The PDK used here is ASAP7 with modified .lib files: the timing, capacitance and power values were changed, while the .lef, .gds and wire RC files are unchanged. All results below are for the modified .lib, and differ from what the original PDK gives.

<file path="config.mk">
export PLATFORM = asap7
export DESIGN_NAME = exec_unit_flat
export DESIGN_NICKNAME = d
export VERILOG_FILES = /design/src/rtl/exec_if.sv /design/src/rtl/exec_unit.sv /design/src/flat_wrapper.sv
export SDC_FILE = /design/constraint.sdc
export NUM_CORES = 1
export LEC_CHECK = 0
export BUFFER_PORTS_ARGS = -buffer_cell BUFx2_ASAP7_75t_R
export CAP_MARGIN = 20
export CORE_MARGIN = 1
export CORE_UTILIZATION = 55
export CORNER = TC
export DETAILED_ROUTE_END_ITERATION = 8
export PLACE_DENSITY_LB_ADDON = 0.08
export SLEW_MARGIN = 30
export SYNTH_ARGS = -nofsm -noshare
export SYNTH_HDL_FRONTEND = slang
export SYNTH_SLANG_ARGS = --single-unit
export TC_NLDM_LIB_FILES = /design/modified/asap7sc7p5t_AO_RVT_TT_nldm_211120.lib /design/modified/asap7sc7p5t_INVBUF_RVT_TT_nldm_220122.lib /design/modified/asap7sc7p5t_OA_RVT_TT_nldm_211120.lib /design/modified/asap7sc7p5t_SIMPLE_RVT_TT_nldm_211120.lib /design/modified/asap7sc7p5t_SEQ_RVT_TT_nldm_220123.lib
</file>
<file path="constraint.sdc">
# times in ps, capacitances in fF
create_clock -name clk -period 1895 [get_ports clk]
set_clock_uncertainty 5 [all_clocks]
set_input_delay 473.75 -clock clk [delete_from_list [all_inputs] [get_ports clk]]
set_output_delay 473.75 -clock clk [all_outputs]
set_load 5 [all_outputs]
</file>
<file path="src/rtl/exec_if.sv">
// Execute-stage handshake bundle: issue side (in_*) and result side (out_*).
interface exec_if #(
  parameter int XLEN = 32
);
  logic            in_valid;
  logic            in_ready;
  logic [4:0]      in_op;
  logic [XLEN-1:0] in_a;
  logic [XLEN-1:0] in_b;
  logic [XLEN-1:0] in_imm;
  logic [XLEN-1:0] in_pc;
  logic [4:0]      in_rd;
  logic            out_valid;
  logic            out_ready;
  logic [XLEN-1:0] out_result;
  logic [4:0]      out_rd;
  logic            out_br_taken;
  logic [XLEN-1:0] out_br_target;
  logic            out_illegal;

  modport slave (
    input  in_valid, in_op, in_a, in_b,
    input  in_imm, in_pc, in_rd,
    output in_ready,
    output out_valid, out_result, out_rd,
    output out_br_taken, out_br_target,
    output out_illegal,
    input  out_ready
  );

  modport master (
    output in_valid, in_op, in_a, in_b,
    output in_imm, in_pc, in_rd,
    input  in_ready,
    input  out_valid, out_result, out_rd,
    input  out_br_taken, out_br_target,
    input  out_illegal,
    output out_ready
  );
endinterface

</file>
<file path="src/rtl/exec_unit.sv">
// RV32I/RV64I execute stage; define EXEC_MEXT_EN to add the
// 2-cycle multiplier and iterative divider (MUL/DIV/FIX states).
module exec_unit #(
  parameter int              XLEN     = 32,
  parameter int              SHAMT_W  = 5,
  parameter logic [XLEN-1:0] RESET_PC = '0
) (
  input  logic  clk,
  input  logic  rst,
  input  logic  flush,
  output logic  busy,
  exec_if.slave io
);
  typedef logic [XLEN-1:0] word_t;
  localparam word_t FOUR = word_t'(4);

  word_t              a, b, pc_imm;
  word_t              alu_res, alu_tgt;
  logic [SHAMT_W-1:0] shamt;
  logic               alu_taken, alu_ill;
  logic               can_out, accept;
  logic               idle, is_multi;
  logic               ld_fsm;
  word_t              fsm_res;
  logic [4:0]         fsm_rd;

  assign a      = io.in_a;
  assign b      = io.in_b;
  assign shamt  = b[SHAMT_W-1:0];
  assign pc_imm = io.in_pc + io.in_imm;

  assign can_out     = !io.out_valid || io.out_ready;
  assign io.in_ready = idle && can_out && !flush;
  assign accept      = io.in_valid && io.in_ready;
  assign busy        = !idle;

  always_comb begin
    alu_res   = '0;
    alu_tgt   = pc_imm;
    alu_taken = 1'b0;
    alu_ill   = 1'b0;
    case (io.in_op)
      5'd0:  alu_res = a + b;
      5'd1:  alu_res = a - b;
      5'd2:  alu_res = a << shamt;
      5'd3:  alu_res = word_t'($signed(a) < $signed(b));
      5'd4:  alu_res = word_t'(a < b);
      5'd5:  alu_res = a ^ b;
      5'd6:  alu_res = a >> shamt;
      5'd7:  alu_res = word_t'($signed(a) >>> shamt);
      5'd8:  alu_res = a | b;
      5'd9:  alu_res = a & b;
      5'd10: alu_res = b;
      5'd11: alu_res = io.in_pc + b;
      5'd12: begin
        alu_res   = io.in_pc + FOUR;
        alu_taken = 1'b1;
      end
      5'd13: begin
        alu_res   = io.in_pc + FOUR;
        alu_tgt   = (a + io.in_imm) & ~word_t'(1);
        alu_taken = 1'b1;
      end
      5'd14: alu_taken = (a == b);
      5'd15: alu_taken = (a != b);
      5'd16: alu_taken = ($signed(a) < $signed(b));
      5'd17: alu_taken = ($signed(a) >= $signed(b));
      5'd18: alu_taken = (a < b);
      5'd19: alu_taken = (a >= b);
      5'd20: alu_res = a + b;
      default: alu_ill = 1'b1;
    endcase
  end

`ifdef EXEC_MEXT_EN
  typedef enum logic [1:0] {
    S_IDLE, S_MUL, S_DIV, S_FIX
  } state_t;
  localparam int    CW      = $clog2(XLEN);
  localparam word_t MIN_NEG = {1'b1, {(XLEN-1){1'b0}}};

  state_t            state, state_nx;
  logic [CW-1:0]     cnt;
  word_t             acc, quo, rem, dvs;
  word_t             a_mag, b_mag, mul_val, fix_val;
  word_t             rem_nx, quo_nx, q_fin, r_fin;
  logic [2*XLEN-1:0] ma, mb, prod;
  logic [XLEN:0]     rs, df;
  logic              neg_q, neg_r, is_rem;
  logic              sgn, rem_op, a_neg, b_neg;
  logic              is_mul, div0, ovf;
  logic [4:0]        rd_q;

  assign idle     = (state == S_IDLE);
  assign is_multi = (io.in_op >= 5'd21) && (io.in_op <= 5'd28);
  assign is_mul   = (io.in_op >= 5'd21) && (io.in_op <= 5'd24);
  assign sgn      = (io.in_op == 5'd25) || (io.in_op == 5'd27);
  assign rem_op   = (io.in_op == 5'd27) || (io.in_op == 5'd28);
  assign a_neg    = sgn && a[XLEN-1];
  assign b_neg    = sgn && b[XLEN-1];
  assign a_mag    = a_neg ? -a : a;
  assign b_mag    = b_neg ? -b : b;
  assign div0     = (b == '0);
  assign ovf      = sgn && (a == MIN_NEG) && (b == '1);
  assign fix_val  = div0 ? (rem_op ? a : '1)
                         : (rem_op ? '0 : a);

  // Sign/zero-extend to 2*XLEN so one unsigned multiply serves all four ops.
  assign ma = (io.in_op == 5'd22 || io.in_op == 5'd23)
            ? {{XLEN{a[XLEN-1]}}, a} : {{XLEN{1'b0}}, a};
  assign mb = (io.in_op == 5'd22)
            ? {{XLEN{b[XLEN-1]}}, b} : {{XLEN{1'b0}}, b};
  assign prod    = ma * mb;
  assign mul_val = (io.in_op == 5'd21) ? prod[XLEN-1:0]
                                       : prod[2*XLEN-1:XLEN];

  assign rs     = {rem, quo[XLEN-1]};
  assign df     = rs - {1'b0, dvs};
  assign rem_nx = df[XLEN] ? rs[XLEN-1:0] : df[XLEN-1:0];
  assign quo_nx = {quo[XLEN-2:0], ~df[XLEN]};
  assign q_fin  = neg_q ? -quo_nx : quo_nx;
  assign r_fin  = neg_r ? -rem_nx : rem_nx;
  assign fsm_rd = rd_q;

  always_comb begin
    state_nx = state;
    ld_fsm   = 1'b0;
    fsm_res  = acc;
    case (state)
      S_IDLE: if (accept && is_multi)
        state_nx = is_mul ? S_MUL
                 : (div0 || ovf) ? S_FIX : S_DIV;
      S_MUL, S_FIX: if (can_out) begin
        ld_fsm   = 1'b1;
        state_nx = S_IDLE;
      end
      S_DIV: if (cnt == '0 && can_out) begin
        ld_fsm   = 1'b1;
        fsm_res  = is_rem ? r_fin : q_fin;
        state_nx = S_IDLE;
      end
      default: state_nx = S_IDLE;
    endcase
    if (flush) begin
      state_nx = S_IDLE;
      ld_fsm   = 1'b0;
    end
  end

  always_ff @(posedge clk or posedge rst) begin
    if (rst) state <= S_IDLE;
    else     state <= state_nx;
  end

  // The last iteration is folded into the output write, so cnt==0 never steps.
  always_ff @(posedge clk or posedge rst) begin
    if (rst) begin
      acc    <= '0;
      quo    <= '0;
      rem    <= '0;
      dvs    <= '0;
      cnt    <= '0;
      neg_q  <= 1'b0;
      neg_r  <= 1'b0;
      is_rem <= 1'b0;
      rd_q   <= '0;
    end else if (accept && is_multi) begin
      acc    <= is_mul ? mul_val : fix_val;
      quo    <= a_mag;
      rem    <= '0;
      dvs    <= b_mag;
      cnt    <= CW'(XLEN-1);
      neg_q  <= a_neg ^ b_neg;
      neg_r  <= a_neg;
      is_rem <= rem_op;
      rd_q   <= io.in_rd;
    end else if (state == S_DIV && cnt != '0 && !flush) begin
      quo <= quo_nx;
      rem <= rem_nx;
      cnt <= cnt - 1'b1;
    end
  end
`else
  assign idle     = 1'b1;
  assign is_multi = 1'b0;
  assign ld_fsm   = 1'b0;
  assign fsm_res  = '0;
  assign fsm_rd   = '0;
`endif

  always_ff @(posedge clk or posedge rst) begin
    if (rst) begin
      io.out_valid     <= 1'b0;
      io.out_result    <= '0;
      io.out_rd        <= '0;
      io.out_br_taken  <= 1'b0;
      io.out_br_target <= RESET_PC;
      io.out_illegal   <= 1'b0;
    end else if (flush) begin
      io.out_valid <= 1'b0;
    end else if (accept && !is_multi) begin
      io.out_valid     <= 1'b1;
      io.out_result    <= alu_res;
      io.out_rd        <= io.in_rd;
      io.out_br_taken  <= alu_taken;
      io.out_br_target <= alu_tgt;
      io.out_illegal   <= alu_ill;
    end else if (ld_fsm) begin
      io.out_valid    <= 1'b1;
      io.out_result   <= fsm_res;
      io.out_rd       <= fsm_rd;
      io.out_br_taken <= 1'b0;
      io.out_illegal  <= 1'b0;
    end else if (io.out_ready) begin
      io.out_valid <= 1'b0;
    end
  end
endmodule

</file>
<file path="src/flat_wrapper.sv">
// flat-port wrapper written by rule: the top's interface ports become plain ports
module exec_unit_flat 
#(
  parameter int              XLEN     = 32,
  parameter int              SHAMT_W  = 5,
  parameter logic [XLEN-1:0] RESET_PC = '0
)
  (clk, rst, flush, busy, io_in_valid, io_in_op, io_in_a, io_in_b, io_in_imm, io_in_pc, io_in_rd, io_in_ready, io_out_valid, io_out_result, io_out_rd, io_out_br_taken, io_out_br_target, io_out_illegal, io_out_ready);
  exec_if #(.XLEN(XLEN)) io_i ();
  input  logic clk;
  input  logic rst;
  input  logic flush;
  output logic busy;
  input wire logic [$bits(io_i.in_valid)-1:0] io_in_valid;
  input wire logic [$bits(io_i.in_op)-1:0] io_in_op;
  input wire logic [$bits(io_i.in_a)-1:0] io_in_a;
  input wire logic [$bits(io_i.in_b)-1:0] io_in_b;
  input wire logic [$bits(io_i.in_imm)-1:0] io_in_imm;
  input wire logic [$bits(io_i.in_pc)-1:0] io_in_pc;
  input wire logic [$bits(io_i.in_rd)-1:0] io_in_rd;
  output wire logic [$bits(io_i.in_ready)-1:0] io_in_ready;
  output wire logic [$bits(io_i.out_valid)-1:0] io_out_valid;
  output wire logic [$bits(io_i.out_result)-1:0] io_out_result;
  output wire logic [$bits(io_i.out_rd)-1:0] io_out_rd;
  output wire logic [$bits(io_i.out_br_taken)-1:0] io_out_br_taken;
  output wire logic [$bits(io_i.out_br_target)-1:0] io_out_br_target;
  output wire logic [$bits(io_i.out_illegal)-1:0] io_out_illegal;
  input wire logic [$bits(io_i.out_ready)-1:0] io_out_ready;
  assign io_i.in_valid = io_in_valid;
  assign io_i.in_op = io_in_op;
  assign io_i.in_a = io_in_a;
  assign io_i.in_b = io_in_b;
  assign io_i.in_imm = io_in_imm;
  assign io_i.in_pc = io_in_pc;
  assign io_i.in_rd = io_in_rd;
  assign io_in_ready = io_i.in_ready;
  assign io_out_valid = io_i.out_valid;
  assign io_out_result = io_i.out_result;
  assign io_out_rd = io_i.out_rd;
  assign io_out_br_taken = io_i.out_br_taken;
  assign io_out_br_target = io_i.out_br_target;
  assign io_out_illegal = io_i.out_illegal;
  assign io_i.out_ready = io_out_ready;
  exec_unit #(.XLEN(XLEN), .SHAMT_W(SHAMT_W), .RESET_PC(RESET_PC)) u_core (.clk(clk), .rst(rst), .flush(flush), .busy(busy), .io(io_i));
endmodule
</file>
<file path="asap7_excerpts/config.mk">
# Excerpt of asap7/config.mk
# The design's config.mk overrides what is set with ?=.
export DONT_USE_CELLS          = *x1p*_ASAP7* *xp*_ASAP7*
export DONT_USE_CELLS          += SDF* ICG*
export MIN_ROUTING_LAYER       ?= M2
export MIN_CLK_ROUTING_LAYER   ?= M4
export MAX_ROUTING_LAYER       ?= M7
</file>
<file path="asap7_excerpts/tech.lef">
# Excerpt of asap7/lef/asap7_tech_1x_201209.lef
LAYER M1
  TYPE ROUTING ;
  DIRECTION VERTICAL ;
  PITCH 0.036 ;
  WIDTH 0.018 ;
END M1
LAYER M2
  TYPE ROUTING ;
  DIRECTION HORIZONTAL ;
  WIDTH 0.018 ;
  PITCH 0.045 0.036 ;
END M2
LAYER M3
  TYPE ROUTING ;
  DIRECTION VERTICAL ;
  PITCH 0.036 ;
  WIDTH 0.018 ;
END M3
LAYER M4
  TYPE ROUTING ;
  DIRECTION HORIZONTAL ;
  PITCH 0.048 ;
  WIDTH 0.024 ;
END M4
LAYER M5
  TYPE ROUTING ;
  DIRECTION VERTICAL ;
  PITCH 0.048 ;
  WIDTH 0.024 ;
END M5
LAYER M6
  TYPE ROUTING ;
  DIRECTION HORIZONTAL ;
  PITCH 0.064 ;
  WIDTH 0.032 ;
END M6
LAYER M7
  TYPE ROUTING ;
  DIRECTION VERTICAL ;
  PITCH 0.064 ;
  WIDTH 0.032 ;
  TYPE ROUTING ;
  DIRECTION VERTICAL ;
END M7
# Excerpt of asap7/lef/asap7sc7p5t_28_R_1x_220121a.lef
SITE asap7sc7p5t
  CLASS CORE ;
  SIZE 0.054 BY 0.270 ;
END asap7sc7p5t
</file>
<file path="asap7_excerpts/setRC.tcl">
# Excerpt of asap7/setRC.tcl
# Resistance in kohm and capacitance in fF, per um of wire. Final timing uses extracted values instead.
set_layer_rc -layer M2 -resistance 4.62311E-02 -capacitance 1.84542E-01
set_layer_rc -layer M3 -resistance 3.63251E-02 -capacitance 1.53955E-01
set_layer_rc -layer M4 -resistance 2.03083E-02 -capacitance 1.89434E-01
set_layer_rc -layer M5 -resistance 1.93005E-02 -capacitance 1.71593E-01
set_layer_rc -layer M6 -resistance 1.18619E-02 -capacitance 1.76146E-01
set_layer_rc -layer M7 -resistance 1.25311E-02 -capacitance 1.47030E-01
set_wire_rc -signal -resistance 3.23151E-02 -capacitance 1.73323E-01
set_wire_rc -clock -resistance 5.13971E-02 -capacitance 1.44549E-01
</file>
<file path="asap7_excerpts/modified/cells.lib">
/* modified .lib (not the original values) */
/* An excerpt, not the whole library; the values are the modified ones that the flow read. Cells:
   for some kinds of gate, the type with the most total area after synthesis of the first run. Some
   cells of the worst setup path after layout of the first run are included. Some of that path's
   arcs have their delay table, with only the index points near the path's slews and loads. Of an
   arc's conditions, only those that set its delay on the path are kept. The other tables are
   samples, cut to their first index points. All files have the units and conditions of the first.
   Other cells, attributes and tables are omitted. */
/* /design/modified/asap7sc7p5t_AO_RVT_TT_nldm_211120.lib (modified) */
library (asap7sc7p5t_AO_RVT_TT_nldm_211120) {
  delay_model : table_lookup;
  capacitive_load_unit (1,ff);
  leakage_power_unit : "1pW";
  time_unit : "1ps";
  voltage_unit : "1V";
  nom_voltage : 0.7;
  lu_table_template (delay_template_7x7_x1) {
    variable_1 : input_net_transition;
    variable_2 : total_output_net_capacitance;
  }
  power_lut_template (power_template_7x7_x1) {
    variable_1 : input_transition_time;
    variable_2 : total_output_net_capacitance;
  }
  cell (AO21x1_ASAP7_75t_R) {
    area : 0.08748;
    leakage_power () {
      value : 71.5865;
    }
    pin (Y) {
      direction : output;
      function : "(A1 * A2) + (B)";
      max_capacitance : 46.08;
      internal_power () {
        related_pin : "B";
        when : "(!A1 * !A2)";
        rise_power (power_template_7x7_x1) {
          index_1 ("5, 10");
          index_2 ("0.72, 1.44, 2.88");
          values ( \
            "0.134426, 0.139818, 0.144232", \
            "0.128893, 0.13398, 0.138557" \
          );
        }
      }
    }
    pin (A1) {
      direction : input;
      capacitance : 0.511543;
    }
    pin (A2) {
      direction : input;
      capacitance : 0.524418;
    }
    pin (B) {
      direction : input;
      capacitance : 0.525078;
    }
  }
  cell (AOI211x1_ASAP7_75t_R) {
    area : 0.17496;
    pin (Y) {
      direction : output;
      function : "(!A1 * !B * !C) + (!A2 * !B * !C)";
      max_capacitance : 46.08;
      timing () {
        related_pin : "A1";
        timing_sense : negative_unate;
        timing_type : combinational;
        cell_fall (delay_template_7x7_x1) {
          index_1 ("20, 40, 80");
          index_2 ("0.72, 1.44, 2.88");
          values ( \
            "17.2924, 21.4624, 29.6175", \
            "21.2631, 25.8183, 34.324", \
            "27.3018, 32.8833, 42.3873" \
          );
        }
      }
    }
    pin (A1) {
      direction : input;
      capacitance : 0.755644;
    }
    pin (A2) {
      direction : input;
      capacitance : 0.832653;
    }
    pin (B) {
      direction : input;
      capacitance : 0.810218;
    }
    pin (C) {
      direction : input;
      capacitance : 0.887055;
    }
  }
}
/* /design/modified/asap7sc7p5t_INVBUF_RVT_TT_nldm_220122.lib (modified) */
library (asap7sc7p5t_INVBUF_RVT_TT_nldm_211120) {
  lu_table_template (delay_template_7x7_x1) {
    variable_1 : input_net_transition;
    variable_2 : total_output_net_capacitance;
  }
  cell (BUFx2_ASAP7_75t_R) {
    area : 0.0729;
    leakage_power () {
      value : 175.99;
    }
    pin (Y) {
      direction : output;
      function : "A";
      max_capacitance : 92.16;
    }
    pin (A) {
      direction : input;
      capacitance : 0.42208;
    }
  }
  cell (BUFx6f_ASAP7_75t_R) {
    area : 0.1458;
    pin (Y) {
      direction : output;
      function : "A";
      max_capacitance : 184.32;
      timing () {
        related_pin : "A";
        timing_sense : positive_unate;
        timing_type : combinational;
        cell_rise (delay_template_7x7_x1) {
          index_1 ("80, 160, 320");
          index_2 ("46.08, 92.16");
          values ( \
            "86.757, 129.897", \
            "99.8788, 143.094", \
            "117.265, 160.296" \
          );
        }
      }
    }
    pin (A) {
      direction : input;
      capacitance : 0.950267;
    }
  }
  cell (INVx1_ASAP7_75t_R) {
    area : 0.04374;
    leakage_power () {
      value : 39.3923;
    }
    pin (Y) {
      direction : output;
      function : "!A";
      max_capacitance : 46.08;
      timing () {
        related_pin : "A";
        timing_sense : negative_unate;
        timing_type : combinational;
        cell_rise (delay_template_7x7_x1) {
          index_1 ("10, 20, 40");
          index_2 ("1.44, 2.88");
          values ( \
            "10.1058, 15.0622", \
            "13.2837, 18.4132", \
            "18.0078, 24.5654" \
          );
        }
      }
    }
    pin (A) {
      direction : input;
      capacitance : 0.613729;
    }
  }
}
/* /design/modified/asap7sc7p5t_OA_RVT_TT_nldm_211120.lib (modified) */
library (asap7sc7p5t_OA_RVT_TT_nldm_211120) {
  lu_table_template (delay_template_7x7_x1) {
    variable_1 : input_net_transition;
    variable_2 : total_output_net_capacitance;
  }
  cell (OA211x2_ASAP7_75t_R) {
    area : 0.11664;
    leakage_power () {
      value : 136.264;
    }
    pin (Y) {
      direction : output;
      function : "(A1 * B * C) + (A2 * B * C)";
      max_capacitance : 92.16;
    }
    pin (A1) {
      direction : input;
      capacitance : 0.385593;
    }
    pin (A2) {
      direction : input;
      capacitance : 0.408357;
    }
    pin (B) {
      direction : input;
      capacitance : 0.311111;
    }
    pin (C) {
      direction : input;
      capacitance : 0.319519;
    }
  }
  cell (OA21x2_ASAP7_75t_R) {
    area : 0.10206;
    pin (Y) {
      direction : output;
      function : "(A1 * B) + (A2 * B)";
      max_capacitance : 92.16;
      timing () {
        related_pin : "B";
        timing_sense : positive_unate;
        timing_type : combinational;
        when : "(A1 * !A2)";
        cell_rise (delay_template_7x7_x1) {
          index_1 ("10, 20");
          index_2 ("1.44, 2.88");
          values ( \
            "23.6319, 27.4182", \
            "25.9894, 29.7696" \
          );
        }
      }
    }
    pin (A1) {
      direction : input;
      capacitance : 0.4382;
    }
    pin (A2) {
      direction : input;
      capacitance : 0.462064;
    }
    pin (B) {
      direction : input;
      capacitance : 0.452397;
    }
  }
}
/* /design/modified/asap7sc7p5t_SIMPLE_RVT_TT_nldm_211120.lib (modified) */
library (asap7sc7p5t_SIMPLE_RVT_TT_nldm_211120) {
  lu_table_template (delay_template_7x7_x1) {
    variable_1 : input_net_transition;
    variable_2 : total_output_net_capacitance;
  }
  power_lut_template (power_template_7x7_x1) {
    variable_1 : input_transition_time;
    variable_2 : total_output_net_capacitance;
  }
  cell (AND2x2_ASAP7_75t_R) {
    area : 0.08748;
    leakage_power () {
      value : 130.314;
    }
    pin (Y) {
      direction : output;
      function : "(A * B)";
      max_capacitance : 92.16;
    }
    pin (A) {
      direction : input;
      capacitance : 0.526825;
    }
    pin (B) {
      direction : input;
      capacitance : 0.573691;
    }
  }
  cell (AND3x1_ASAP7_75t_R) {
    area : 0.08748;
    pin (Y) {
      direction : output;
      function : "(A * B * C)";
      max_capacitance : 46.08;
      timing () {
        related_pin : "C";
        timing_sense : positive_unate;
        timing_type : combinational;
        cell_rise (delay_template_7x7_x1) {
          index_1 ("80, 160, 320");
          index_2 ("0.72, 1.44, 2.88");
          values ( \
            "43.3969, 48.4724, 57.1356", \
            "51.5815, 56.9224, 65.8118", \
            "62.5503, 68.4194, 77.8761" \
          );
        }
      }
    }
    pin (A) {
      direction : input;
      capacitance : 0.642833;
    }
    pin (B) {
      direction : input;
      capacitance : 0.602786;
    }
    pin (C) {
      direction : input;
      capacitance : 0.601996;
    }
  }
  cell (FAx1_ASAP7_75t_R) {
    area : 0.20412;
    pin (CON) {
      direction : output;
      function : "(!A * !B) + (!A * !CI) + (!B * !CI)";
      max_capacitance : 46.08;
      timing () {
        related_pin : "B";
        timing_sense : negative_unate;
        timing_type : combinational;
        when : "(A * !CI)";
        cell_fall (delay_template_7x7_x1) {
          index_1 ("20, 40, 80");
          index_2 ("0.72, 1.44");
          values ( \
            "21.2907, 25.7678", \
            "27.1884, 32.2939", \
            "35.3913, 42.2443" \
          );
        }
      }
    }
    pin (SN) {
      direction : output;
      function : "(A * B * !CI) + (A * !B * CI) + (!A * B * CI) + (!A * !B * !CI)";
      max_capacitance : 46.08;
    }
    pin (A) {
      direction : input;
      capacitance : 1.95485;
    }
    pin (B) {
      direction : input;
      capacitance : 2.13648;
    }
    pin (CI) {
      direction : input;
      capacitance : 1.59907;
    }
  }
  cell (MAJx2_ASAP7_75t_R) {
    area : 0.13122;
    leakage_power () {
      value : 176.977;
    }
    pin (Y) {
      direction : output;
      function : "(A * B) + (A * C) + (B * C)";
      max_capacitance : 92.16;
    }
    pin (A) {
      direction : input;
      capacitance : 0.639451;
    }
    pin (B) {
      direction : input;
      capacitance : 1.20665;
    }
    pin (C) {
      direction : input;
      capacitance : 1.02614;
    }
  }
  cell (NAND2x1_ASAP7_75t_R) {
    area : 0.08748;
    leakage_power () {
      value : 90.3231;
    }
    pin (Y) {
      direction : output;
      function : "(!A) + (!B)";
      max_capacitance : 46.08;
      timing () {
        related_pin : "A";
        timing_sense : negative_unate;
        timing_type : combinational;
        cell_rise (delay_template_7x7_x1) {
          index_1 ("5, 10, 20");
          index_2 ("0.72, 1.44, 2.88");
          values ( \
            "9.02808, 11.6069, 16.6368", \
            "10.5205, 13.184, 18.1971", \
            "13.7031, 16.3164, 21.3916" \
          );
        }
      }
    }
    pin (A) {
      direction : input;
      capacitance : 0.891165;
    }
    pin (B) {
      direction : input;
      capacitance : 0.891298;
    }
  }
  cell (NOR2x1_ASAP7_75t_R) {
    area : 0.08748;
    leakage_power () {
      value : 82.0628;
    }
    pin (Y) {
      direction : output;
      function : "(!A * !B)";
      max_capacitance : 46.08;
      timing () {
        related_pin : "A";
        timing_sense : negative_unate;
        timing_type : combinational;
        cell_rise (delay_template_7x7_x1) {
          index_1 ("5, 10, 20");
          index_2 ("0.72, 1.44");
          values ( \
            "9.30614, 12.1194", \
            "10.8138, 13.6492", \
            "13.2076, 16.3627" \
          );
        }
      }
    }
    pin (A) {
      direction : input;
      capacitance : 0.801088;
    }
    pin (B) {
      direction : input;
      capacitance : 0.813744;
    }
  }
  cell (OR2x2_ASAP7_75t_R) {
    area : 0.08748;
    leakage_power () {
      value : 109.636;
    }
    pin (Y) {
      direction : output;
      function : "(A) + (B)";
      max_capacitance : 92.16;
      timing () {
        related_pin : "A";
        timing_sense : positive_unate;
        timing_type : combinational;
        cell_rise (delay_template_7x7_x1) {
          index_1 ("5, 10, 20");
          index_2 ("1.44, 2.88");
          values ( \
            "25.0447, 29.6115", \
            "27.4327, 32.021", \
            "31.9909, 36.52" \
          );
        }
      }
    }
    pin (A) {
      direction : input;
      capacitance : 0.410441;
    }
    pin (B) {
      direction : input;
      capacitance : 0.421819;
    }
  }
  cell (TIEHIx1_ASAP7_75t_R) {
    area : 0.04374;
    leakage_power () {
      value : 0.517331;
    }
    pin (H) {
      direction : output;
      function : "1";
    }
  }
  cell (XNOR2x2_ASAP7_75t_R) {
    area : 0.16038;
    leakage_power () {
      value : 269.652;
    }
    pin (Y) {
      direction : output;
      function : "(A * B) + (!A * !B)";
      max_capacitance : 92.16;
      timing () {
        related_pin : "B";
        timing_sense : negative_unate;
        timing_type : combinational;
        when : "!A";
        cell_rise (delay_template_7x7_x1) {
          index_1 ("10, 20, 40, 80");
          index_2 ("1.44, 2.88, 5.76");
          values ( \
            "29.44, 32.6876, 38.6354", \
            "32.395, 35.6671, 41.6163", \
            "37.2923, 40.5615, 46.5082", \
            "44.061, 47.3375, 53.2464" \
          );
        }
      }
      internal_power () {
        related_pin : "B";
        when : "!A";
        rise_power (power_template_7x7_x1) {
          index_1 ("5, 10");
          index_2 ("1.44, 2.88");
          values ( \
            "0.475, 0.482603", \
            "0.47116, 0.478448" \
          );
        }
      }
    }
    pin (A) {
      direction : input;
      capacitance : 0.797577;
    }
    pin (B) {
      direction : input;
      capacitance : 0.771085;
    }
  }
}
/* /design/modified/asap7sc7p5t_SEQ_RVT_TT_nldm_220123.lib (modified) */
library (asap7sc7p5t_SEQ_RVT_TT_nldm_220123) {
  lu_table_template (delay_template_7x7) {
    variable_1 : input_net_transition;
    variable_2 : total_output_net_capacitance;
  }
  power_lut_template (passive_power_template_7x1) {
    variable_1 : input_transition_time;
  }
  cell (DFFASRHQNx1_ASAP7_75t_R) {
    area : 0.37908;
    leakage_power () {
      value : 178.904;
    }
    pin (QN) {
      direction : output;
      function : "IQN";
      max_capacitance : 46.08;
      timing () {
        related_pin : "CLK";
        timing_sense : non_unate;
        timing_type : rising_edge;
        cell_rise (delay_template_7x7) {
          index_1 ("5, 10, 20");
          index_2 ("0.72, 1.44");
          values ( \
            "49.2346, 54.2137", \
            "50.8903, 55.8678", \
            "54.1115, 59.1056" \
          );
        }
      }
    }
    pin (CLK) {
      direction : input;
      capacitance : 0.347174;
      internal_power () {
        when : "(!D * !RESETN * !SETN * !QN)";
        rise_power (passive_power_template_7x1) {
          index_1 ("5, 10, 20");
          values ( \
            "0.248323, 0.24562, 0.241082" \
          );
        }
      }
    }
    pin (D) {
      direction : input;
      capacitance : 0.421259;
    }
    pin (RESETN) {
      direction : input;
      capacitance : 0.554842;
    }
    pin (SETN) {
      direction : input;
      capacitance : 0.809588;
    }
    ff (IQN,IQNN) {
      clear : "!SETN";
      clocked_on : "CLK";
      next_state : "!D";
      preset : "!RESETN";
    }
  }
}
</file>
# results with the modified .lib
[Cells and area after synthesis of the first run, for the excerpt's cell types]
Cells by type
  AO21x1: number 396, total area 34.642 um^2
  DFFASRHQNx1: number 72, total area 27.294 um^2
  XNOR2x2: number 130, total area 20.849 um^2
  AND2x2: number 238, total area 20.820 um^2
  BUFx2: number 265, total area 19.318 um^2
  OA211x2: number 137, total area 15.980 um^2
  OA21x2: number 152, total area 15.513 um^2
  NAND2x1: number 165, total area 14.434 um^2
  MAJx2: number 103, total area 13.516 um^2
  AND3x1: number 109, total area 9.535 um^2
  INVx1: number 197, total area 8.617 um^2
  OR2x2: number 90, total area 7.873 um^2
  NOR2x1: number 64, total area 5.599 um^2
  AOI211x1: number 16, total area 2.799 um^2
  BUFx6f: number 7, total area 1.021 um^2
  FAx1: number 4, total area 0.816 um^2
  TIEHIx1: number 1, total area 0.044 um^2
  types not in the excerpt (30): number 613, total area 78.076 um^2
  all cells: number 2759, total area 296.747 um^2

[Cell delays on the worst setup path of the routed design of the first run]
With extracted wires. A load is pins plus wire; the timer also models wire resistance, so a delay can differ from the table's value at that load.
Launch
  path kind: in2reg
  input arrival: 473.8 ps
Arc by arc
  BUFx2: arc A -> Y, edge in and out rise -> rise, input wire delay 0.2 ps, slew at the input 0.8 ps, load 20.25 fF, cell delay 70.5 ps
  AND3x1: arc A -> Y, edge in and out rise -> rise, input wire delay 3.5 ps, slew at the input 140.9 ps, load 0.62 fF, cell delay 57.3 ps
  BUFx3: arc A -> Y, edge in and out rise -> rise, input wire delay 0.0 ps, slew at the input 19.1 ps, load 28.47 fF, cell delay 73.4 ps
  BUFx6f: arc A -> Y, edge in and out rise -> rise, input wire delay 14.2 ps, slew at the input 139.2 ps, load 49.97 fF, cell delay 81.6 ps
  AND3x1: arc C -> Y, edge in and out rise -> rise, input wire delay 42.0 ps, slew at the input 175.0 ps, load 0.64 fF, cell delay 52.0 ps
  AO21x1: arc B -> Y, edge in and out rise -> rise, input wire delay 0.0 ps, slew at the input 21.7 ps, load 1.57 fF, cell delay 21.7 ps
  AND2x2: arc B -> Y, edge in and out rise -> rise, input wire delay 0.1 ps, slew at the input 19.8 ps, load 2.17 fF, cell delay 33.5 ps
  FAx1: arc B -> CON, edge in and out rise -> fall, input wire delay 0.1 ps, slew at the input 23.6 ps, load 0.68 fF, cell delay 22.1 ps
  INVx1: arc A -> Y, edge in and out fall -> rise, input wire delay 0.0 ps, slew at the input 39.0 ps, load 1.79 fF, cell delay 19.3 ps
  AND5x1: arc A -> Y, edge in and out rise -> rise, input wire delay 0.1 ps, slew at the input 22.6 ps, load 0.74 fF, cell delay 50.2 ps
  OA31x2: arc A2 -> Y, edge in and out rise -> rise, input wire delay 0.1 ps, slew at the input 21.6 ps, load 2.53 fF, cell delay 34.9 ps
  AOI22x1: arc B2 -> Y, edge in and out rise -> fall, input wire delay 0.1 ps, slew at the input 18.9 ps, load 3.68 fF, cell delay 21.6 ps
  AOI211x1: arc A2 -> Y, edge in and out fall -> rise, input wire delay 0.7 ps, slew at the input 31.6 ps, load 3.15 fF, cell delay 32.1 ps
  AO211x2: arc A1 -> Y, edge in and out rise -> rise, input wire delay 0.5 ps, slew at the input 51.1 ps, load 4.38 fF, cell delay 45.8 ps
  AOI211x1: arc A1 -> Y, edge in and out rise -> fall, input wire delay 2.1 ps, slew at the input 27.7 ps, load 0.75 fF, cell delay 19.0 ps
  XNOR2x2: arc B -> Y, edge in and out fall -> rise, input wire delay 0.1 ps, slew at the input 22.2 ps, load 0.74 fF, cell delay 31.3 ps
  AO221x1: arc B1 -> Y, edge in and out rise -> rise, input wire delay 0.1 ps, slew at the input 9.4 ps, load 0.52 fF, cell delay 22.5 ps
  OA21x2: arc B -> Y, edge in and out rise -> rise, input wire delay 0.0 ps, slew at the input 14.9 ps, load 0.48 fF, cell delay 22.2 ps
At the end point
  arrival time: 1249.0 ps
  required time: 1955.6 ps
  setup slack: 706.6 ps

# results with the modified .lib
==> results.tsv, run 1 <==
stage	metric	value	unit
detailed_routing	routed len/inst	3.29	um
sta	Slew Limit Fails	0	
critical_path	Startpoint Class	input pin	
min_path	Hold Crit Start	u_core.io.out_result[25]	
cts	CTS max path bufs	2	
synthesis	Mapped Area	297	um2
outcome	status	complete, no violations	
synthesis	Cell variety after synth	47	
detailed_routing	routed wl M3	4710	um
critical_path	Worst R2R Start	u_core.io.out_valid	
critical_path	RR Endpoint	u_core.io.out_result[17]	
die	CORE AREA	532	um2
sta	Hold Fails Final Rpt	0	
die	Die ar.	636	um2
cells_and_area	fin nets	2948	
sta	min cycle time layout	1188	ps
detailed_routing	Routed Antenna Nets	0	
synthesis	syn_area_per_cell	0.108	um2
die	# IOs	217	
min_path	Hold Path Sink	u_core.io.out_result[25]	
min_path	hold depth	1	
synthesis	top_reg_cell synth	DFFASRHQNx1	
cts	CTS tree	done	
synthesis	cell taking the most area after synthesis	AO21x1	
power	P per Cell Area	1100	nW/um2
detailed_routing	via count	27773	
synthesis	post-synthesis sequential area ratio	9.20	%
die	die width	25.2	um
placed_design	HPWL Detailed	7620	um
synthesis	fraction of registers with async set/reset	100	%
synthesis	FF+latch count, synth	72	
cells_and_area	Layout area overhead	2.98	%
cells_and_area	filler cell count	3101	
synthesis	Synth Instances	2759	
detailed_routing	WL final	9800	um
cts	post-cts sizing count	0	
detailed_routing	drt pass-1 iters	5	
detailed_routing	M4 Wirelength	1440	um
critical_path	worst setup path class	in2reg	
cts	CTS Sinks	72	
global_routing	first-pass GRT wire length	14000	um
synthesis	top post-synthesis cells by area	AO21x1 (12%), DFFASRHQNx1 (9.2%), XNOR2x2 (7.0%)	
min_path	Hold WC Path Type	reg2reg	
cts	post-CTS setup buffer count	0	
cts	Worst-Skew Late Latency	83	ps
cells_and_area	area occupied by multi-input gates	239	um2
sta	final worst-path cycle share	62.7	%
global_routing	total gr overflow	0	
synthesis	YS warnings	1	
detailed_routing	first-iteration detailed-routing DRC count	763	
cts	Num CTS Buffers	9	
sta	fmax	841	MHz
sta	RSZ-0062 raised after global routing	false	
cts	H-tree depth	3	
global_routing	number of global-route vias before repair	23196	
critical_path	worst reg-to-reg setup slack	1398	ps
detailed_routing	M2 WL	3210	um
die	die span in y	25.2	um
cells_and_area	ant diodes	0	
die	Rows	85	
synthesis	most common cell in the synthesized netlist	AO21x1	
placed_design	Port-buffer cells	215	
power	Pleak	207	nW
cts	hold_buf cts	0	
detailed_routing	Via-to-Cell Ratio	9.33	
sta	Hold WS	48.8	ps
power	Peak supply drop	0.647	mV
critical_path	CP Data Required Time	1956	ps
placed_design	gpl congestion	0.695	
global_routing	pin count of the biggest net entering global routing	84	
cells_and_area	share of layout cells above drive strength 1	45.3	%
synthesis	most instantiated cells after synthesis	AO21x1 (396), BUFx2 (265), AND2x2 (238)	
critical_path	Reg2Reg Depth	13	
cells_and_area	Seq. cell area	27.3	um2
critical_path	critical path fanouts, max	66	
synthesis	share of the synthesized area in the top cell type	11.7	%
global_routing	total routing usage reported by global routing	17.7	%
sta	count of final setup violators	0	
cts	root buffer cell	BUFx8	
critical_path	crit path DAT	1249	ps
sta	Rel. slew slack	20.6	%
cts	clk slew on worst S/H paths	22	ps
detailed_routing	drt drc	0	
critical_path	element type at the critical path end	flop	
flow_run	max cap viols	0	
sta	Worst Tran Pin Value	254	ps
sta	setup tns final	0	ps
die	Initial Util	55.8	%
==> area by class of cell <==
type                            count  area share [%]
Sequential cell                    72            8.93
Multi-Input combinational cell   2202            78.2
Tap cell                          170            1.62
Timing Repair Buffer              246            6.56
Tie cell                           73            1.04
Inverter                          197            2.82
Clock buffer                       12           0.706
Clock inverter                      4          0.0763
==> layer usage <==
layer / GRT usage (%) / vias up / share of wire (%)
M7: 0.131 / - / 0.082
M6: 0.118 / 2 / 0.17
M5: 4.64 / 17 / 4.1
M4: 5.86 / 320 / 15
M3: 36.1 / 2610 / 48
M2: 39.3 / 15102 / 33
M1: - / 9722 / -
==> state kept, by name (all words and copies together), names as in the netlist <==
| signal | cells |
|---|---|
| u_core.io.out_br_target | 32 |
| u_core.io.out_result | 32 |
| u_core.io.out_rd | 5 |
| u_core.io.out_br_taken | 1 |
| u_core.io.out_valid | 1 |
| u_core.io.out_illegal | 1 |
==> metrics by stage <==
stage                     cell area [um2]  total power [mW]  worst slack [ps]  utilization [%]  std cells
after floorplan                       300             0.248               799                -       2830
after global placement                301             0.282               670             56.6       2952
after detailed placement              301             0.283               660             56.7       2954
after CTS                             304             0.334               751             57.1       2970
after global routing                  306             0.347               711             57.5       2976
final                                 306             0.338               707             57.5       2976
==> report_power, final <==
group          total [mW]  switching, mW  internal, mW
clock              0.0508         0.0200        0.0308
combinational       0.235          0.115         0.120
sequential         0.0517        0.00407        0.0476
total               0.338          0.139         0.199
==> critical path: stages <==
cell and delay [ps]:
BUFx2 71, AND3x1 57, BUFx3 73, BUFx6f 82, AND3x1 52, AO21x1 22, AND2x2 34, FAx1 22
INVx1 19, AND5x1 50, OA31x2 35, AOI22x1 22, AOI211x1 32, AO211x2 46, AOI211x1 19, XNOR2x2 31
AO221x1 23, OA21x2 22
==> logic make-up after synthesis <==
kind of cell | share of synthesized area (%)
xor+xnor | 13.3
flops | 9.20
simple gates | 27.5
fa+ha+maj | 4.83
buf+inv | 10.2
other cells | 0.0295
compound gates | 34.9
==> placed cells by master, fill, tap and decap left out, types with 24 or more instances in the layout <==
cell type    synthesis  routed
AO21x1             396     396
OA21x2             152     152
AND3x1             109     109
OA211x2            137     137
AND4x1              63      63
OR3x1               88      88
INVx1              197     196
NOR2x1              64      64
TIEHIx1              1      72
XOR2x2             113     113
OR4x1               60      60
NAND2x1            165     165
DFFASRHQNx1         72      72
AND2x2             238     238
BUFx2              265     214
BUFx3               10      24
MAJx2              103     103
XNOR2x2            130     130
AO221x1             54      54
OAI21x1             37      37
OR2x2               90      90
AOI21x1             68      68
==> worst max path at each step <==
stage / start / to / slack, ps
2_1_floorplan: io_in_op[3] / u_core.io.out_result[28] / 799
3_3_place_gp: io_in_op[0] / u_core.io.out_result[28] / 670
3_5_place_dp: io_in_op[0] / u_core.io.out_result[28] / 660
4_1_cts: io_in_op[0] / u_core.io.out_result[28] / 751
5_1_grt: io_in_op[0] / u_core.io.out_result[28] / 711
6_report: io_in_op[0] / u_core.io.out_result[28] / 707
(Power assumes the default switching activity.)
==> run 2: changes to the inputs <==
clock period = 970 ps   (was 1895 ps; I/O delays follow)
# results with the modified .lib
==> results.tsv, run 2 (synthesis results as in run 1) <==
stage	metric	value	unit
sta	fmax	1290	MHz
cells_and_area	most common cell after layout, fill and taps aside	AO21x1	
cts	Worst-Skew Late Latency	82	ps
cells_and_area	share of layout cells above drive strength 1	45.5	%
cts	root buffer cell	BUFx8	
global_routing	total gr overflow	0	
detailed_routing	first-iteration detailed-routing DRC count	763	
die	die span in y	25.2	um
power	P per Cell Area	2180	nW/um2
global_routing	total routing usage reported by global routing	17.6	%
cts	Num CTS Buffers	9	
critical_path	CP Data Required Time	1029	ps
detailed_routing	Routed Antenna Nets	0	
global_routing	number of global-route vias before repair	23275	
sta	Slew Limit Fails	0	
cts	CTS Sinks	72	
cells_and_area	fin nets	2956	
critical_path	crit path DAT	835	ps
detailed_routing	Via-to-Cell Ratio	9.32	
critical_path	CP most frequent cell	OR4x1	
cells_and_area	ant diodes	0	
detailed_routing	drt pass-1 iters	5	
cts	CTS tree	done	
die	CORE AREA	532	um2
die	Rows	85	
cells_and_area	Top Registers	u_core.io.out_br_target (32), u_core.io.out_result (32), u_core.io.out_rd (5)	
sta	RSZ-0062 raised after global routing	false	
cts	clk slew on worst S/H paths	25	ps
detailed_routing	drt drc	0	
critical_path	element type at the critical path end	flop	
cts	post-cts sizing count	0	
cts	H-tree depth	3	
placed_design	Port-buffer cells	215	
die	# IOs	217	
critical_path	worst path cell trace	BUFx2 -> AND3x1 -> BUFx3 -> AND4x1 -> OR4x1 -> OR5x1 -> OR4x1 -> OA222x2 -> NAND2x1 -> AO21x1 -> XNOR2x2 -> OAI21x1 -> OA21x2	
die	Initial Util	55.8	%
sta	Worst Tran Pin Value	219	ps
detailed_routing	via count	27802	
cells_and_area	filler cell count	3167	
sta	min cycle time layout	776	ps
cells_and_area	Seq. cell area	27.3	um2
min_path	Hold WC Path Type	reg2reg	
critical_path	Slowest-stage cell, CP	BUFx3	
power	Peak supply drop	1.04	mV
global_routing	first-pass GRT wire length	13900	um
die	Die ar.	636	um2
outcome	status	complete, no violations	
placed_design	HPWL Detailed	7760	um
sta	setup tns final	0	ps
cts	hold_buf cts	0	
critical_path	Startpoint Class	input pin	
placed_design	gpl congestion	0.682	
die	die width	25.2	um
sta	Hold WS	48.4	ps
cells_and_area	most frequent cells in the layout	AO21x1 (396), AND2x2 (238), BUFx2 (212)	
cts	CTS max path bufs	2	
cts	post-CTS setup buffer count	0	
power	Pleak	208	nW
sta	Rel. slew slack	31.5	%
sta	final worst-path cycle share	80.0	%
critical_path	critical path fanouts, max	34	
global_routing	pin count of the biggest net entering global routing	79	
critical_path	worst setup path class	in2reg	
detailed_routing	WL final	9780	um
critical_path	CP max stage delay	80	ps
flow_run	max cap viols	0	
cells_and_area	area occupied by multi-input gates	239	um2
cells_and_area	Layout area overhead	3.09	%
detailed_routing	routed len/inst	3.28	um
sta	count of final setup violators	0	
sta	Hold Fails Final Rpt	0	
## run 2: cell types whose count changed in the layout (fill, tap and decap cells not counted), sizes merged
cell and delta:
BUF +9, INV -1
## run 2: final cells by class
cell class,instances,area share (%)
multi-input cells,2202,78.1
flip-flops and latches,72,8.92
repair buffers,254,6.56
inverters,197,2.82
well taps,170,1.62
tie cells,73,1.04
clock buffers,13,0.829
clock inverters,3,0.0572
## run 2: routing by layer
metal  vias to the layer above  wire, um  global-route usage (%)
M5                           4       412                    5.02
M6                           2         0                       0
M3                        2627      4720                    36.2
M4                         334      1430                    5.66
M2                       15097      3210                    38.7
M7                           -        11                   0.184
M1                        9738         -                       -
## run 2: worst max-delay path, delay by kind of cell
family	cells	cell delay, ps
AO/OA/AOI/OAI	4	98
AND/OR/NAND/NOR	6	318
buffers and inverters	2	126
XOR/XNOR	1	35
## run 2: power breakdown
group          internal [mW]  switching (mW)  leakage [nW]
Combinational          0.234           0.224           195
Clock                 0.0711          0.0358          4.74
Sequential            0.0931         0.00770          8.00
## run 2: worst paths after layout
check	end	depth (start not counted)	slack (ps)	startpoint
setup / recovery	u_core.io.out_result[26]	13	194	io_in_op[1]
hold / removal	u_core.io.out_br_target[8]	1	48	u_core.io.out_br_target[8]
setup reg to reg	u_core.io.out_result[17]	13	506	u_core.io.out_valid
hold reg to reg	u_core.io.out_br_target[8]	1	48	u_core.io.out_br_target[8]
max in group asynchronous	u_core.io.out_br_target[1]	3	631	rst
min in group asynchronous	u_core.io.out_rd[3]	2	183	rst
## run 2: metrics by stage
stage          std cells  utilization [%]  power (mW)  cell area [um2]  setup slack, ps
5_1_grt             2984             57.5       0.685              306              198
3_3_place_gp        2962             56.8       0.551              302              137
2_1_floorplan       2830                -       0.484              300              105
6_report            2984             57.5       0.666              306              194
4_1_cts             2978             57.3       0.660              305              218
3_5_place_dp        2962             56.8       0.554              302              129
==> run 3: changes to the inputs <==
clock period = 670 ps   (was 970 ps; I/O delays follow)
# results with the modified .lib
==> results.tsv, run 3 (synthesis results as in run 1) <==
stage	metric	value	unit
die	die span in y	25.2	um
critical_path	element type at the critical path end	flop	
global_routing	pin count of the biggest net entering global routing	57	
cts	Worst-Skew Late Latency	85	ps
cells_and_area	Layout area overhead	10.7	%
critical_path	CP most frequent cell	AND4x1	
cells_and_area	Top Registers	u_core.io.out_br_target (32), u_core.io.out_result (32), u_core.io.out_rd (5)	
sta	Hold Fails Final Rpt	0	
cts	Num CTS Buffers	9	
die	Die ar.	636	um2
global_routing	first-pass GRT wire length	14400	um
sta	Hold WS	49.0	ps
cells_and_area	most common cell after layout, fill and taps aside	AO21x1	
placed_design	gpl congestion	0.685	
placed_design	Placed Cells incl. Taps	3204	
min_path	Hold WC Path Type	reg2reg	
cts	post-cts sizing count	0	
placed_design	HPWL Detailed	8210	um
power	Peak supply drop	2.17	mV
cts	hold_buf cts	0	
detailed_routing	Via-to-Cell Ratio	8.89	
placed_design	pre-CTS setup slack	-35.9	ps
flow_run	max cap viols	0	
critical_path	Worst R2R Start	u_core.io.out_valid	
power	clock share of power	16.0	%
critical_path	Reg2Reg Depth	9	
cts	H-tree depth	3	
cells_and_area	most frequent cells in the layout	AO21x1 (395), AND2x2 (238), BUFx3 (235)	
cts	root buffer cell	BUFx8	
power	Pwr Total	1.02	mW
power	P per Cell Area	3100	nW/um2
die	# IOs	217	
critical_path	critical path fanouts, max	20	
global_routing	number of global-route vias before repair	24455	
detailed_routing	via count	28619	
sta	Rel. slew slack	34.9	%
sta	Worst Tran Pin Value	208	ps
cts	clk slew on worst S/H paths	22	ps
cells_and_area	final instance area	329	um2
cells_and_area	Layout Cells excl Fill	3220	
die	die width	25.2	um
critical_path	crit path from	io_in_op[3]	
critical_path	CP max stage delay	50	ps
cts	post-CTS setup buffer count	0	
detailed_routing	first-iteration detailed-routing DRC count	691	
detailed_routing	Routed Antenna Nets	0	
cells_and_area	share of layout cells above drive strength 1	49.9	%
sta	final worst setup slack	30.7	ps
sta	Slew Limit Fails	0	
critical_path	crit path DAT	700	ps
sta	final worst-path cycle share	95.4	%
power	Sw Ratio	38.7	%
critical_path	CP Data Required Time	731	ps
sta	setup tns final	0	ps
critical_path	worst reg-to-reg setup slack	245	ps
outcome	status	complete, no violations	
die	Rows	85	
global_routing	total gr overflow	0	
detailed_routing	drt drc	0	
min_path	Hold Path Sink	u_core.io.out_br_target[8]	
cells_and_area	ant diodes	0	
global_routing	total routing usage reported by global routing	18.2	%
sta	fmax	1560	MHz
critical_path	worst path cell trace	BUFx2 -> AND3x1 -> BUFx6f -> BUFx6f -> AO21x1 -> AND4x1 -> AND4x1 -> AO22x1 -> OR2x2 -> AND4x1 -> OR5x1 -> AND3x1 -> OA21x2 -> OA22x2	
critical_path	Slowest-stage cell, CP	AND4x1	
placed_design	Cell Area, Placed	326	um2
critical_path	worst setup path class	in2reg	
sta	RSZ-0062 raised after global routing	false	
sta	min cycle time layout	639	ps
power	Int Power	624	uW
cts	CTS max path bufs	2	
power	switching pwr	395	uW
power	Flop pwr share	14.3	%
detailed_routing	WL final	10000	um
placed_design	Port-buffer cells	215	
detailed_routing	routed len/inst	3.11	um
min_path	hold depth	1	
sta	count of final setup violators	0	
cells_and_area	utilization after layout	61.8	%
die	Initial Util	55.8	%
min_path	Hold Crit Start	u_core.io.out_br_target[8]	
critical_path	RR Endpoint	u_core.io.out_result[7]	
power	Pleak	254	nW
cells_and_area	fin nets	3192	
detailed_routing	drt pass-1 iters	5	
die	CORE AREA	532	um2
critical_path	Startpoint Class	input pin	
cts	CTS Sinks	72	
cts	CTS tree	done	
power	power share of the combinational group	69.7	%
==> run 3: cell types whose count changed in the layout (fill, tap and decap cells not counted), sizes merged <==
cell / before / now
INV: 200 / 201
BUF: 267 / 502
==> run 3: how the worst max path moves through the flow <==
| stage | to | cells past startpoint |
|---|---|---|
| final | u_core.io.out_result[31] | 14 |
| after global routing | u_core.io.out_result[31] | 14 |
| after CTS | u_core.io.out_result[31] | 14 |
| after detailed placement | u_core.io.out_result[26] | 14 |
| after global placement | u_core.io.out_result[26] | 14 |
| after floorplan | u_core.io.out_result[28] | 20 |
==> run 3: critical path: cells and delay by family <==
kind | cells | cell delay (ps)
AOI/OAI and AO/OA | 4 | 100
buffers and inverters | 3 | 116
and+or+nand+nor | 7 | 301
==> run 3: power groups by stage <==
stage	Sequential (mW)	Clock, mW	Combinational [mW]
6_report	0.146	0.163	0.710
4_1_cts	0.146	0.164	0.702
5_1_grt	0.147	0.170	0.729
3_5_place_dp	0.149	0	0.700
3_3_place_gp	0.149	0	0.696
2_1_floorplan	0.147	0	0.557
==> run 3: routing by layer <==
layer  vias up  track usage (%)  wire [um]
M4         320             6.03       1450
M3        2634             37.5       4880
M6           0            0.431         34
M2       15443             39.5       3250
M1       10210                -          -
M5          12             4.75        407
M7           -                0          0
==> run 3: cell type report <==
class | count | area [um2]
Clock buffer | 12 | 2.65
Clock inverter | 4 | 0.248
Fill cell | 3199 | 203
Inverter | 197 | 8.63
Multi-Input combinational cell | 2202 | 239
Sequential cell | 72 | 27.3
Tap cell | 170 | 4.96
Tie cell | 73 | 3.19
Timing Repair Buffer | 490 | 42.3
